--- src/rtl/alu_unit_if.sv ---
// Operand/result bundle between the ezRISC operand muxes and the execute-stage ALU.
// The master drives the operation select and operands; the slave returns the
// registered result and its status flags.
interface alu_unit_if #(
    parameter int WIDTH = 32
);
    logic [3:0]       alu_ctrl;
    logic [WIDTH-1:0] a;
    logic [WIDTH-1:0] b;
    logic [WIDTH-1:0] result;
    logic             zero;
    logic             carry;
    logic             overflow;

    modport master (
        output alu_ctrl,
        output a,
        output b,
        input  result,
        input  zero,
        input  carry,
        input  overflow
    );

    modport slave (
        input  alu_ctrl,
        input  a,
        input  b,
        output result,
        output zero,
        output carry,
        output overflow
    );
endinterface

--- src/rtl/alu_unit.sv ---
// 32-bit integer ALU for the ezRISC execute stage.
// Twelve operations selected by a 4-bit code; result, carry and overflow are
// registered (one-cycle latency), zero is decoded from the result register.
module alu_unit #(
    parameter int WIDTH = 32
) (
    input  logic       clk,
    input  logic       rst,
    alu_unit_if.slave  bus
);
    localparam int SHW = $clog2(WIDTH);

    localparam logic [3:0] OP_ADD   = 4'h0;
    localparam logic [3:0] OP_SUB   = 4'h1;
    localparam logic [3:0] OP_AND   = 4'h2;
    localparam logic [3:0] OP_OR    = 4'h3;
    localparam logic [3:0] OP_XOR   = 4'h4;
    localparam logic [3:0] OP_NOR   = 4'h5;
    localparam logic [3:0] OP_SLL   = 4'h6;
    localparam logic [3:0] OP_SRL   = 4'h7;
    localparam logic [3:0] OP_SRA   = 4'h8;
    localparam logic [3:0] OP_SLT   = 4'h9;
    localparam logic [3:0] OP_SLTU  = 4'hA;
    localparam logic [3:0] OP_PASSB = 4'hB;

    logic [WIDTH:0]   sum_s;
    logic [WIDTH:0]   diff_s;
    logic [SHW-1:0]   shamt_s;
    logic             add_ovf_s;
    logic             sub_ovf_s;
    logic [WIDTH-1:0] result_s;
    logic             carry_s;
    logic             overflow_s;

    logic [WIDTH-1:0] result_r;
    logic             carry_r;
    logic             overflow_r;

    // Shared adder/subtractor; subtraction is a + ~b + 1 so its carry-out means "no borrow".
    always_comb begin
        sum_s     = {1'b0, bus.a} + {1'b0, bus.b};
        diff_s    = {1'b0, bus.a} + {1'b0, ~bus.b} + {{WIDTH{1'b0}}, 1'b1};
        shamt_s   = bus.b[SHW-1:0];
        add_ovf_s = (bus.a[WIDTH-1] == bus.b[WIDTH-1]) && (sum_s[WIDTH-1] != bus.a[WIDTH-1]);
        sub_ovf_s = (bus.a[WIDTH-1] != bus.b[WIDTH-1]) && (diff_s[WIDTH-1] != bus.a[WIDTH-1]);
    end

    // Operation select; only ADD/SUB produce carry and overflow, reserved codes yield zero.
    always_comb begin
        result_s   = {WIDTH{1'b0}};
        carry_s    = 1'b0;
        overflow_s = 1'b0;
        case (bus.alu_ctrl)
            OP_ADD: begin
                result_s   = sum_s[WIDTH-1:0];
                carry_s    = sum_s[WIDTH];
                overflow_s = add_ovf_s;
            end
            OP_SUB: begin
                result_s   = diff_s[WIDTH-1:0];
                carry_s    = diff_s[WIDTH];
                overflow_s = sub_ovf_s;
            end
            OP_AND:   result_s = bus.a & bus.b;
            OP_OR:    result_s = bus.a | bus.b;
            OP_XOR:   result_s = bus.a ^ bus.b;
            OP_NOR:   result_s = ~(bus.a | bus.b);
            OP_SLL:   result_s = bus.a << shamt_s;
            OP_SRL:   result_s = bus.a >> shamt_s;
            OP_SRA:   result_s = $unsigned($signed(bus.a) >>> shamt_s);
            OP_SLT: begin
                if ($signed(bus.a) < $signed(bus.b)) begin
                    result_s = {{(WIDTH-1){1'b0}}, 1'b1};
                end else begin
                    result_s = {WIDTH{1'b0}};
                end
            end
            OP_SLTU: begin
                if (bus.a < bus.b) begin
                    result_s = {{(WIDTH-1){1'b0}}, 1'b1};
                end else begin
                    result_s = {WIDTH{1'b0}};
                end
            end
            OP_PASSB: result_s = bus.b;
            default: begin
                result_s   = {WIDTH{1'b0}};
                carry_s    = 1'b0;
                overflow_s = 1'b0;
            end
        endcase
    end

    // Output register; reset wins over whatever operation is presented on the same edge.
    always_ff @(posedge clk) begin
        if (rst) begin
            result_r   <= {WIDTH{1'b0}};
            carry_r    <= 1'b0;
            overflow_r <= 1'b0;
        end else begin
            result_r   <= result_s;
            carry_r    <= carry_s;
            overflow_r <= overflow_s;
        end
    end

    assign bus.result   = result_r;
    assign bus.carry    = carry_r;
    assign bus.overflow = overflow_r;
    assign bus.zero     = (result_r == {WIDTH{1'b0}});
endmodule

--- src/flat_wrapper.sv ---
// flat-port wrapper written by rule: the top's interface ports become plain ports
module alu_unit_flat 
#(
    parameter int WIDTH = 32
)
  (clk, rst, bus_alu_ctrl, bus_a, bus_b, bus_result, bus_zero, bus_carry, bus_overflow);
  alu_unit_if #(.WIDTH(WIDTH)) bus_i ();
  input  logic clk;
  input  logic rst;
  input wire logic [$bits(bus_i.alu_ctrl)-1:0] bus_alu_ctrl;
  input wire logic [$bits(bus_i.a)-1:0] bus_a;
  input wire logic [$bits(bus_i.b)-1:0] bus_b;
  output wire logic [$bits(bus_i.result)-1:0] bus_result;
  output wire logic [$bits(bus_i.zero)-1:0] bus_zero;
  output wire logic [$bits(bus_i.carry)-1:0] bus_carry;
  output wire logic [$bits(bus_i.overflow)-1:0] bus_overflow;
  assign bus_i.alu_ctrl = bus_alu_ctrl;
  assign bus_i.a = bus_a;
  assign bus_i.b = bus_b;
  assign bus_result = bus_i.result;
  assign bus_zero = bus_i.zero;
  assign bus_carry = bus_i.carry;
  assign bus_overflow = bus_i.overflow;
  alu_unit #(.WIDTH(WIDTH)) u_core (.clk(clk), .rst(rst), .bus(bus_i));
endmodule
--- config.mk ---
export PLATFORM = asap7
export DESIGN_NAME = alu_unit_flat
export DESIGN_NICKNAME = d
export VERILOG_FILES = /design/src/rtl/alu_unit_if.sv /design/src/rtl/alu_unit.sv /design/src/flat_wrapper.sv
export SDC_FILE = /design/constraint.sdc
export NUM_CORES = 1
export LEC_CHECK = 0
export BUFFER_PORTS_ARGS = -buffer_cell BUFx2_ASAP7_75t_R
export CORE_ASPECT_RATIO = 0.7
export CORE_MARGIN = 1
export CORE_UTILIZATION = 64
export CORNER = TC
export DETAILED_ROUTE_END_ITERATION = 10
export HOLD_SLACK_MARGIN = 3.0
export PLACE_DENSITY = 0.95
export REMOVE_ABC_BUFFERS = 1
export SETUP_SLACK_MARGIN = 50.0
export SYNTH_ARGS = -nofsm -noshare
export SYNTH_HDL_FRONTEND = slang
export SYNTH_SLANG_ARGS = --single-unit
export TNS_END_PERCENT = 1
--- constraint.sdc ---
# times in ps, capacitances in fF
create_clock -name clk -period 1310 [get_ports clk]
set_input_delay 65.5 -clock clk [delete_from_list [all_inputs] [get_ports clk]]
set_output_delay 65.5 -clock clk [all_outputs]
set_load 0.5 [all_outputs]
==> summary.txt, run 1 <==
status = finished, final reports clean
DRT Wirelength = 5.89 mm
adder-cell share of the synthesized area = 4.14%
fin. max-slew vios = 0
Post-Syn Area = 184 um2
ANT cells = 0
Yosys cell types = 51
IO Port Bufs = 104
Worst EP arrival = 597 ps
wire per inst = 3.25 um
Worst VDD drop = 0.000755 V
Critical Path Start Type = input pin
H-tree depth = 2
RSZ-0062 raised after global routing = false
post-route worst setup slack = 753 ps
Placer Congestion = 0.740
Hold WS = 53.4 ps
Placement Cell Area = 184 um2
Final period util = 42.5%
simple logic cell fraction of the synthesized area = 28.8%
Nets = 1780
min Tclk post-route = 557 ps
Rel. slew slack = 26.4%
post-synthesis register bit count = 34
Final setup viols = 0
ANT nets after route = 0
Post-CTS Hold Buffers = 0
WS Path Type = input pin to flip-flop
pre-CTS WS = 703 ps
max_cap viols = 0
Post-route DRC = 0
CTS sink count = 34
vias in the first global route = 15700
DRT iter0 DRCs = 856
drt first pass iters = 4
Critical Path RT = 1350 ps
Crit. End Element = flip-flop
CTS Buffer Depth = 2
Via Count = 18400
post-synthesis async set-or-reset flop share = 0%
synth warn = 1
Least-Margin Pin Slew = 236 ps
Post-CTS Resized = 0
Ports = 105
Setup Total Neg Slack = 0 ps
final hold violations = 0
CTS tree = built
Synth Flop Type = DFFHQNx1
vias per std cell = 10.2
P_leak = 151 nW
first-pass GRT wire length = 8.48 mm
Worst Hold Class = input pin to flip-flop
FP Rows = 52
Synth-to-Final Area Change = 0.135%
Mean Syn Cell Area = 0.106 um2
overall routing resource usage = 18.4%
Fmax = 1.80 GHz
Die ar. = 361 um2
XOR/XNOR share of the synthesized area = 7.75%
post-CTS setup buffer count = 0
core area = 284 um2
CTS root buf = BUFx4
gr ovfl total = 0
Die Span Y = 16.2 um
main combinational cell family by area after synthesis = compound AO/OA/AOI/OAI gates
Seq/Total Area, Yosys = 5.38%
Pwr Density = 1280 nW/um2
compound-cell area share of the yosys netlist = 44.4%
share of cells above drive strength 1 = 45.8%
pin count of the biggest net entering global routing = 79
DP HPWL = 4.66 mm
Post-Synthesis Cells = 1746
die width = 22.3 um
post-layout instance area = 185 um2
Num CTS Buffers = 5
Initial Util = 64.8%
Clock Pin Slew Worst Setup and Hold Paths = 22 ps
crit-path max FO = 78
[layout make-up]
cell class / instances / area (um2)
timing repair buffer: 110 / 8.12
multi-input combinational: 1424 / 157
sequential: 34 / 9.91
fill: 1375 / 99.8
clock buffer: 8 / 0.904
tap: 104 / 3.03
inverter: 133 / 5.88
[metrics by stage]
step           instances  power [mW]  utilization, %
6_report            1813       0.237            64.9
5_1_grt             1813       0.240            64.9
4_1_cts             1813       0.231            64.9
3_5_place_dp        1805       0.210            64.6
3_3_place_gp        1805       0.207            64.6
2_1_floorplan       1591       0.169               -
[cells by family (layout without fill, tap and decap cells)]
family | Yosys count | in the layout
compound gates | 702 | 702
simple gates | 576 | 576
buf+inv | 288 | 251
xor+xnor | 89 | 89
fa+ha+maj | 57 | 57
flops | 34 | 34
[power by group]
group / internal, mW / switching (mW) / total (mW) / leakage (nW)
combinational: 0.0824 / 0.0963 / 0.179 / 142
sequential: 0.0340 / 0.00136 / 0.0353 / 7.61
clock: 0.0122 / 0.0103 / 0.0225 / 1.11
[state kept, by name, summed over array words and instances (netlist names)]
register,cells
u_core.bus.result,32
u_core.bus.overflow,1
u_core.bus.carry,1
[cells in the final DEF (no fill, tap or decap), drive strengths merged, types with 14 or more instances in the layout]
cell / netlist / final
OAI21: 33 / 33
AO21: 197 / 197
INV: 133 / 133
XNOR2: 49 / 49
OR4: 26 / 26
AND3: 64 / 64
DFFHQN: 34 / 34
OA22: 14 / 14
XOR2: 40 / 40
AND4: 29 / 29
AOI211: 21 / 21
OA21: 117 / 117
OA211: 150 / 150
NAND2: 100 / 100
AO32: 27 / 27
OR2: 47 / 47
AND2: 143 / 143
OR3: 75 / 75
NOR2: 64 / 64
MAJ: 55 / 55
AOI21: 37 / 37
AO221: 35 / 35
BUF: 155 / 118
[layer usage]
metal	vias up	wire length, um	GRT usage [%]
M7	-	7	0.269
M6	4	109	0.923
M5	88	283	3.24
M4	452	1500	11.4
M3	2461	2500	34.5
M2	9071	1500	40.1
M1	6335	-	-
[cells in the mapped netlist, drive strengths merged (10+ instances only)]
master,n,area [um2]
NOR2,64,5.66
AO32,27,3.15
AO21,197,17.2
AOI21,37,4.32
NAND2,100,8.75
AO211,11,2.57
OA22,14,2.04
OAI21,33,3.85
AOI211,21,3.67
INV,133,5.85
OAI22,10,1.46
OA211,150,17.5
AND4,29,2.99
MAJ,55,7.22
BUF,155,11.8
OR3,75,6.58
OR4,26,2.65
AND2,143,12.5
XNOR2,49,7.86
XOR2,40,6.43
DFFHQN,34,9.91
AO221,35,5.13
OR2,47,4.11
OA21,117,11.9
AND3,64,5.60
[path summary, 6_finish.rpt]
kind | endpoint | cells after the start | slack, ps | from
setup / recovery | u_core.bus.result[19]$_SDFF_PP0_ | 11 | 753 | bus_b[1]
hold / removal | u_core.bus.carry$_SDFF_PP0_ | 3 | 53 | rst
[worst max-delay path, stage by stage]
cell     delay, ps
BUFx2           14
BUFx3           80
INVx2          126
OA211x2         91
AO21x1          37
AOI21x1         30
NAND2x1         13
OA21x2          25
OA33x2          45
OA211x2         42
NOR2x1          11
Power figures use the tool's default switching activity.
==> inputs of run 2 (changes only) <==
--- a/config.mk
+++ b/config.mk
@@ -8,7 +8,7 @@
 export BUFFER_PORTS_ARGS = -buffer_cell BUFx2_ASAP7_75t_R
 export CORE_ASPECT_RATIO = 0.7
 export CORE_MARGIN = 1
-export CORE_UTILIZATION = 64
+export CORE_UTILIZATION = 63
 export CORNER = TC
 export DETAILED_ROUTE_END_ITERATION = 10
 export HOLD_SLACK_MARGIN = 3.0
==> constraint.sdc (replaced) <==
# times in ps, capacitances in fF
create_clock -name clk -period 565 [get_ports clk]
set_input_delay 28.25 -clock clk [delete_from_list [all_inputs] [get_ports clk]]
set_output_delay 28.25 -clock clk [all_outputs]
set_load 0.5 [all_outputs]
==> run 2 against run 1 <==
Hold slack lost 42 ps. Non-clock buffer count grew 8. First-iteration DRC count shrank 5.3%. Total power is 140% higher. Worst setup slack got worse by 630 ps. Clock-buffer cell count down 1. Wire length up 2.9%. Die area grew 1.4%.
==> summary.txt, run 2 (synthesis results as in run 1) <==
status = finished, final reports clean
Setup Total Neg Slack = 0 ps (unchanged)
Int Pwr = 0.307 mW (+140%)
drt first pass iters = 7 (+3)
wire per inst = 3.33 um (+2.4%)
combinational power share = 73.9% (-1.7 points)
cell repeated most along the worst path = OA211x2
commonest non-fill, non-tap cell in the layout = AO21x1
vias per std cell = 10.3 (+1.6%)
Initial Util = 64.3% (-0.51 points)
Nets = 1788 (+0.45%)
Cells after DPL = 1813 (+0.44%)
fin cells = 1821 (+0.44%)
Largest delay share family, worst path = simple AND/OR/NAND/NOR gates
Least-Margin Pin Slew = 204 ps (-31.7 ps)
final hold violations = 0 (unchanged)
Die ar. = 366 um2 (+1.4%)
vias in the first global route = 15600 (-0.66%)
Pwr Density = 3050 nW/um2 (+140%)
Post-CTS Hold Buffers = 0 (unchanged)
switching share of total power = 45.9% (+0.24 points)
gr ovfl total = 0 (unchanged)
clock network power share = 11.6% (+2.1 points)
crit-path max FO = 19 (-76%)
Worst Hold Class = input pin to flip-flop
Final period util = 78.3%
RSZ-0062 raised after global routing = false
overall routing resource usage = 18.9% (+0.49 points)
CTS Buffer Depth = 2 (unchanged)
Rel. slew slack = 36.3% (+9.9 points)
P_leak = 154 nW (+1.6%)
Worst EP arrival = 488 ps (-109 ps)
pin count of the biggest net entering global routing = 98 (+24%)
WS Path Type = input pin to flip-flop
Worst VDD drop = 0.00186 V (+150%)
Num CTS Buffers = 5 (unchanged)
CTS sink count = 34 (unchanged)
CP bufs+invs = 2 (-1)
slowest stage delay, CP = 104 ps (-22 ps)
max_cap viols = 0 (unchanged)
HP Start = rst
Critical Path RT = 611 ps (-740 ps)
Crit. End Element = flip-flop
post-CTS setup buffer count = 0 (unchanged)
DRT Wirelength = 6.06 mm (+2.9%)
Crit. Startpoint = bus_alu_ctrl[3]
IO Port Bufs = 104 (unchanged)
max reg flops = 32 (unchanged)
DRT iter0 DRCs = 811 (-5.3%)
share of cells above drive strength 1 = 46.1% (+0.25 points)
Ports = 105 (unchanged)
DP HPWL = 4.76 mm (+2.0%)
FP Rows = 52 (unchanged)
Final Util = 64.9% (about the same)
area of the multi-input gates = 157 um2 (unchanged)
first-pass GRT wire length = 8.70 mm (+2.6%)
Via Count = 18800 (+2.0%)
Fmax = 2.26 GHz
sequential share of power = 14.4% (-0.5 points)
most frequent cells in the layout = AO21x1, OA211x2, AND2x2
H-tree depth = 2 (unchanged)
Final setup viols = 0 (unchanged)
die width = 22.4 um (+0.72%)
register area = 9.91 um2 (unchanged)
CTS root buf = BUFx4
fin. max-slew vios = 0 (unchanged)
Post-CTS Resized = 0 (unchanged)
Net Switching = 0.260 mW (+140%)
ANT cells = 0 (unchanged)
cells along the critical path = BUFx2 > INVx1 > OR5x1 > OR2x2 > OA211x2 > OA211x2 > AND4x1 > NAND3x1 > AO221x1 > AO22x1
highest-delay cell along the critical path = OR5x1
min Tclk post-route = 442 ps
Clock Pin Slew Worst Setup and Hold Paths = 26 ps (+4 ps)
Post-route DRC = 0 (unchanged)
core area = 287 um2 (+0.80%)
ANT nets after route = 0 (unchanged)
Synth-to-Final Area Change = 0.933%
Critical Path Start Type = input pin
Die Span Y = 16.3 um (+0.69%)
Placer Congestion = 0.750 (+1.4%)
CTS tree = built
filler cell count in the final layout = 1381 (+0.44%)
-- run 2: changes by cell type in the layout (fill, tap and decap cells not counted), sizes merged --
cell | previous run | this run
INV | 133 | 134
BUF | 118 | 125
-- run 2: power by group through the flow --
stage | clock (mW) | sequential (mW) | combinational, mW
3_5_place_dp | 0 | 0.0849 | 0.405
2_1_floorplan | 0 | 0.0840 | 0.307
3_3_place_gp | 0 | 0.0848 | 0.399
6_report | 0.0660 | 0.0819 | 0.419
4_1_cts | 0.0638 | 0.0819 | 0.406
5_1_grt | 0.0662 | 0.0822 | 0.425
-- run 2: metal layers --
metal | track usage (%) | up-vias | routed length [um]
M7 | 0.0313 | - | 0
M5 | 3.46 | 101 | 265
M1 | - | 6351 | -
M4 | 14.1 | 506 | 1650
M3 | 34.3 | 2627 | 2540
M2 | 40.7 | 9190 | 1500
M6 | 0.306 | 4 | 106
-- run 2: cell type report --
| type | count | share of cell area (%) |
|---|---|---|
| Tap cell | 104 | 1.63 |
| Inverter | 133 | 3.16 |
| Timing Repair Buffer | 118 | 5.06 |
| Clock inverter | 1 | 0.0392 |
| Multi-Input combinational cell | 1424 | 84.2 |
| Sequential cell | 34 | 5.33 |
| Clock buffer | 7 | 0.549 |
-- run 2: through the flow --
step | cell area (um2) | worst slack [ps] | power [mW] | hold slack (ps)
floorplan | 172 | 112 | 0.391 | 43.1
global placement | 185 | 81.6 | 0.484 | 75.5
detailed placement | 185 | 80.9 | 0.489 | 76.2
CTS | 186 | 148 | 0.552 | 11.6
global route | 186 | 129 | 0.573 | 11.3
finish | 186 | 123 | 0.567 | 11.7
-- run 2: path summary, 6_finish.rpt --
path / cells after the start / slack [ps] / end
setup / recovery: 10 / 123 / u_core.bus.result[30]$_SDFF_PP0_
hold / removal: 3 / 12 / u_core.bus.carry$_SDFF_PP0_
==> inputs of run 3 (changes only) <==
==> constraint.sdc (replaced) <==
# times in ps, capacitances in fF
create_clock -name clk -period 420 [get_ports clk]
set_input_delay 21 -clock clk [delete_from_list [all_inputs] [get_ports clk]]
set_output_delay 21 -clock clk [all_outputs]
set_load 0.5 [all_outputs]
==> run 3 against run 2 <==
Design area grew 2.2%. Die area is the same. First-iteration DRC count grew 3.0%. Flip-flop and latch count is the same. Core utilization grew 1.4 points. Combinational power grew 37%. Wire length grew 3.6%. Clock-buffer cell count grew 1. Non-clock buffer count grew 44. Global-route usage grew 0.65 points. Worst setup slack lost 75 ps. Critical endpoint is now u_core.bus.result[23]$_SDFF_PP0_.
==> summary.txt, run 3 (synthesis results as in run 1) <==
Final setup viols = 0 (unchanged)
overall routing resource usage = 19.6% (+0.65 points)
post-route worst setup slack = 48.2 ps (-74.6 ps)
Critical Path RT = 470 ps (-140 ps)
Worst VDD drop = 0.00273 V (+47%)
gr ovfl total = 0 (unchanged)
post-CTS setup buffer count = 0 (unchanged)
Net Switching = 0.347 mW (+34%)
IO Port Bufs = 104 (unchanged)
Via Count = 19200 (+2.3%)
commonest non-fill, non-tap cell in the layout = AO21x1
fin. max-slew vios = 0 (unchanged)
cells along the critical path = BUFx3 > BUFx10 > NAND2x1 > OA21x2 > AO21x1 > AO21x1 > OA22x2 > NOR2x1 > OR4x1 > AO221x1 > OA21x2
DP HPWL = 5.03 mm (+5.7%)
Worst EP arrival = 422 ps (-65 ps)
P_leak = 160 nW (+4.0%)
WL M4 = 1.69 mm (+2.6%)
Synth-to-Final Area Change = 3.11%
Die Span Y = 16.3 um (unchanged)
Ports = 105 (unchanged)
vias in the first global route = 16100 (+3.3%)
Post-CTS Resized = 0 (unchanged)
Num CTS Buffers = 5 (unchanged)
pre-CTS WS = 26.8 ps (-54.1 ps)
status = finished, final reports clean
first-pass GRT wire length = 8.99 mm (+3.3%)
switching share of total power = 45.9% (about the same)
core area = 287 um2 (unchanged)
DRT Wirelength = 6.28 mm (+3.6%)
Post-CTS Hold Buffers = 0 (unchanged)
Nets = 1832 (+2.5%)
Final period util = 88.5%
DRT iter0 DRCs = 835 (+3.0%)
Initial Util = 64.3% (unchanged)
min Tclk post-route = 372 ps
Pwr Density = 3980 nW/um2 (+31%)
Final Util = 66.3% (+1.4 points)
Rel. slew slack = 43.1% (+6.8 points)
CTS root buf = BUFx4
WL M2 = 1.54 mm (+2.7%)
max reg flops = 32 (unchanged)
DR WL M3 = 2.64 mm (+3.8%)
Least-Margin Pin Slew = 182 ps (-21.8 ps)
CTS sink count = 34 (unchanged)
Int Pwr = 0.409 mW (+33%)
crit-path max FO = 95 (+76)
Placer Congestion = 0.787 (+4.9%)
combinational power share = 76.1% (+2.2 points)
Hold WS = 12.4 ps (+0.723 ps)
Worst Hold Class = input pin to flip-flop
final hold violations = 0 (unchanged)
CTS tree = built
WS Path Type = input pin to flip-flop
sequential share of power = 14.6% (+0.2 points)
drt first pass iters = 5 (-2)
share of cells above drive strength 1 = 47.4% (+1.3 points)
Largest delay share family, worst path = compound AO/OA/AOI/OAI gates
Cells after DPL = 1857 (+2.4%)
ANT nets after route = 0 (unchanged)
most frequent cells in the layout = AO21x1, OA211x2, AND2x2
vias per std cell = 10.3 (about the same)
H-tree depth = 2 (unchanged)
wire per inst = 3.36 um (+1.1%)
Placement Cell Area = 189 um2 (+2.3%)
die width = 22.4 um (unchanged)
FP Rows = 52 (unchanged)
RSZ-0062 raised after global routing = false
post-layout instance area = 190 um2 (+2.2%)
clock network power share = 9.4% (-2.2 points)
fin cells = 1865 (+2.4%)
Final Power = 0.757 mW (+33%)
CP bufs+invs = 2 (unchanged)
slowest stage delay, CP = 49 ps (-55 ps)
max_cap viols = 0 (unchanged)
Critical Path Start Type = input pin
Clock Pin Slew Worst Setup and Hold Paths = 21 ps (-5 ps)
Fmax = 2.69 GHz
Crit. End Element = flip-flop
highest-delay cell along the critical path = OR4x1
pin count of the biggest net entering global routing = 96 (-2.0%)
Setup Total Neg Slack = 0 ps (unchanged)
ANT cells = 0 (unchanged)
CTS Buffer Depth = 2 (unchanged)
Die ar. = 366 um2 (unchanged)
Post-route DRC = 0 (unchanged)
-- run 3: cell types whose count changed in the layout (fill, tap and decap cells not counted), sizes merged --
cell | before | now
INV | 134 | 133
BUF | 125 | 170
-- run 3: final cells by class --
type,count,area (um2)
Timing Repair Buffer,162,13.6
Clock buffer,8,0.904
Sequential cell,34,9.91
Tap cell,104,3.03
Inverter,133,5.88
Multi-Input combinational cell,1424,157
Fill cell,1374,96.6
-- run 3: power groups by stage --
stage	Combinational, mW	Sequential [mW]	Clock (mW)
floorplan	0.413	0.113	0
detailed placement	0.555	0.114	0
CTS	0.557	0.110	0.0694
finish	0.575	0.110	0.0709
global route	0.582	0.111	0.0723
global placement	0.545	0.114	0
-- run 3: worst paths after layout --
path,start,depth (start not counted),endpoint
min,rst,3,u_core.bus.carry$_SDFF_PP0_
max,bus_b[0],11,u_core.bus.result[23]$_SDFF_PP0_
-- run 3: routing by layer --
layer | GRT usage (%) | share of wire [%]
M4 | 14.0 | 27
M5 | 3.86 | 4.6
M6 | 0.611 | 1.9
M2 | 41.8 | 25
M7 | 0.0313 | 0
M3 | 35.8 | 42
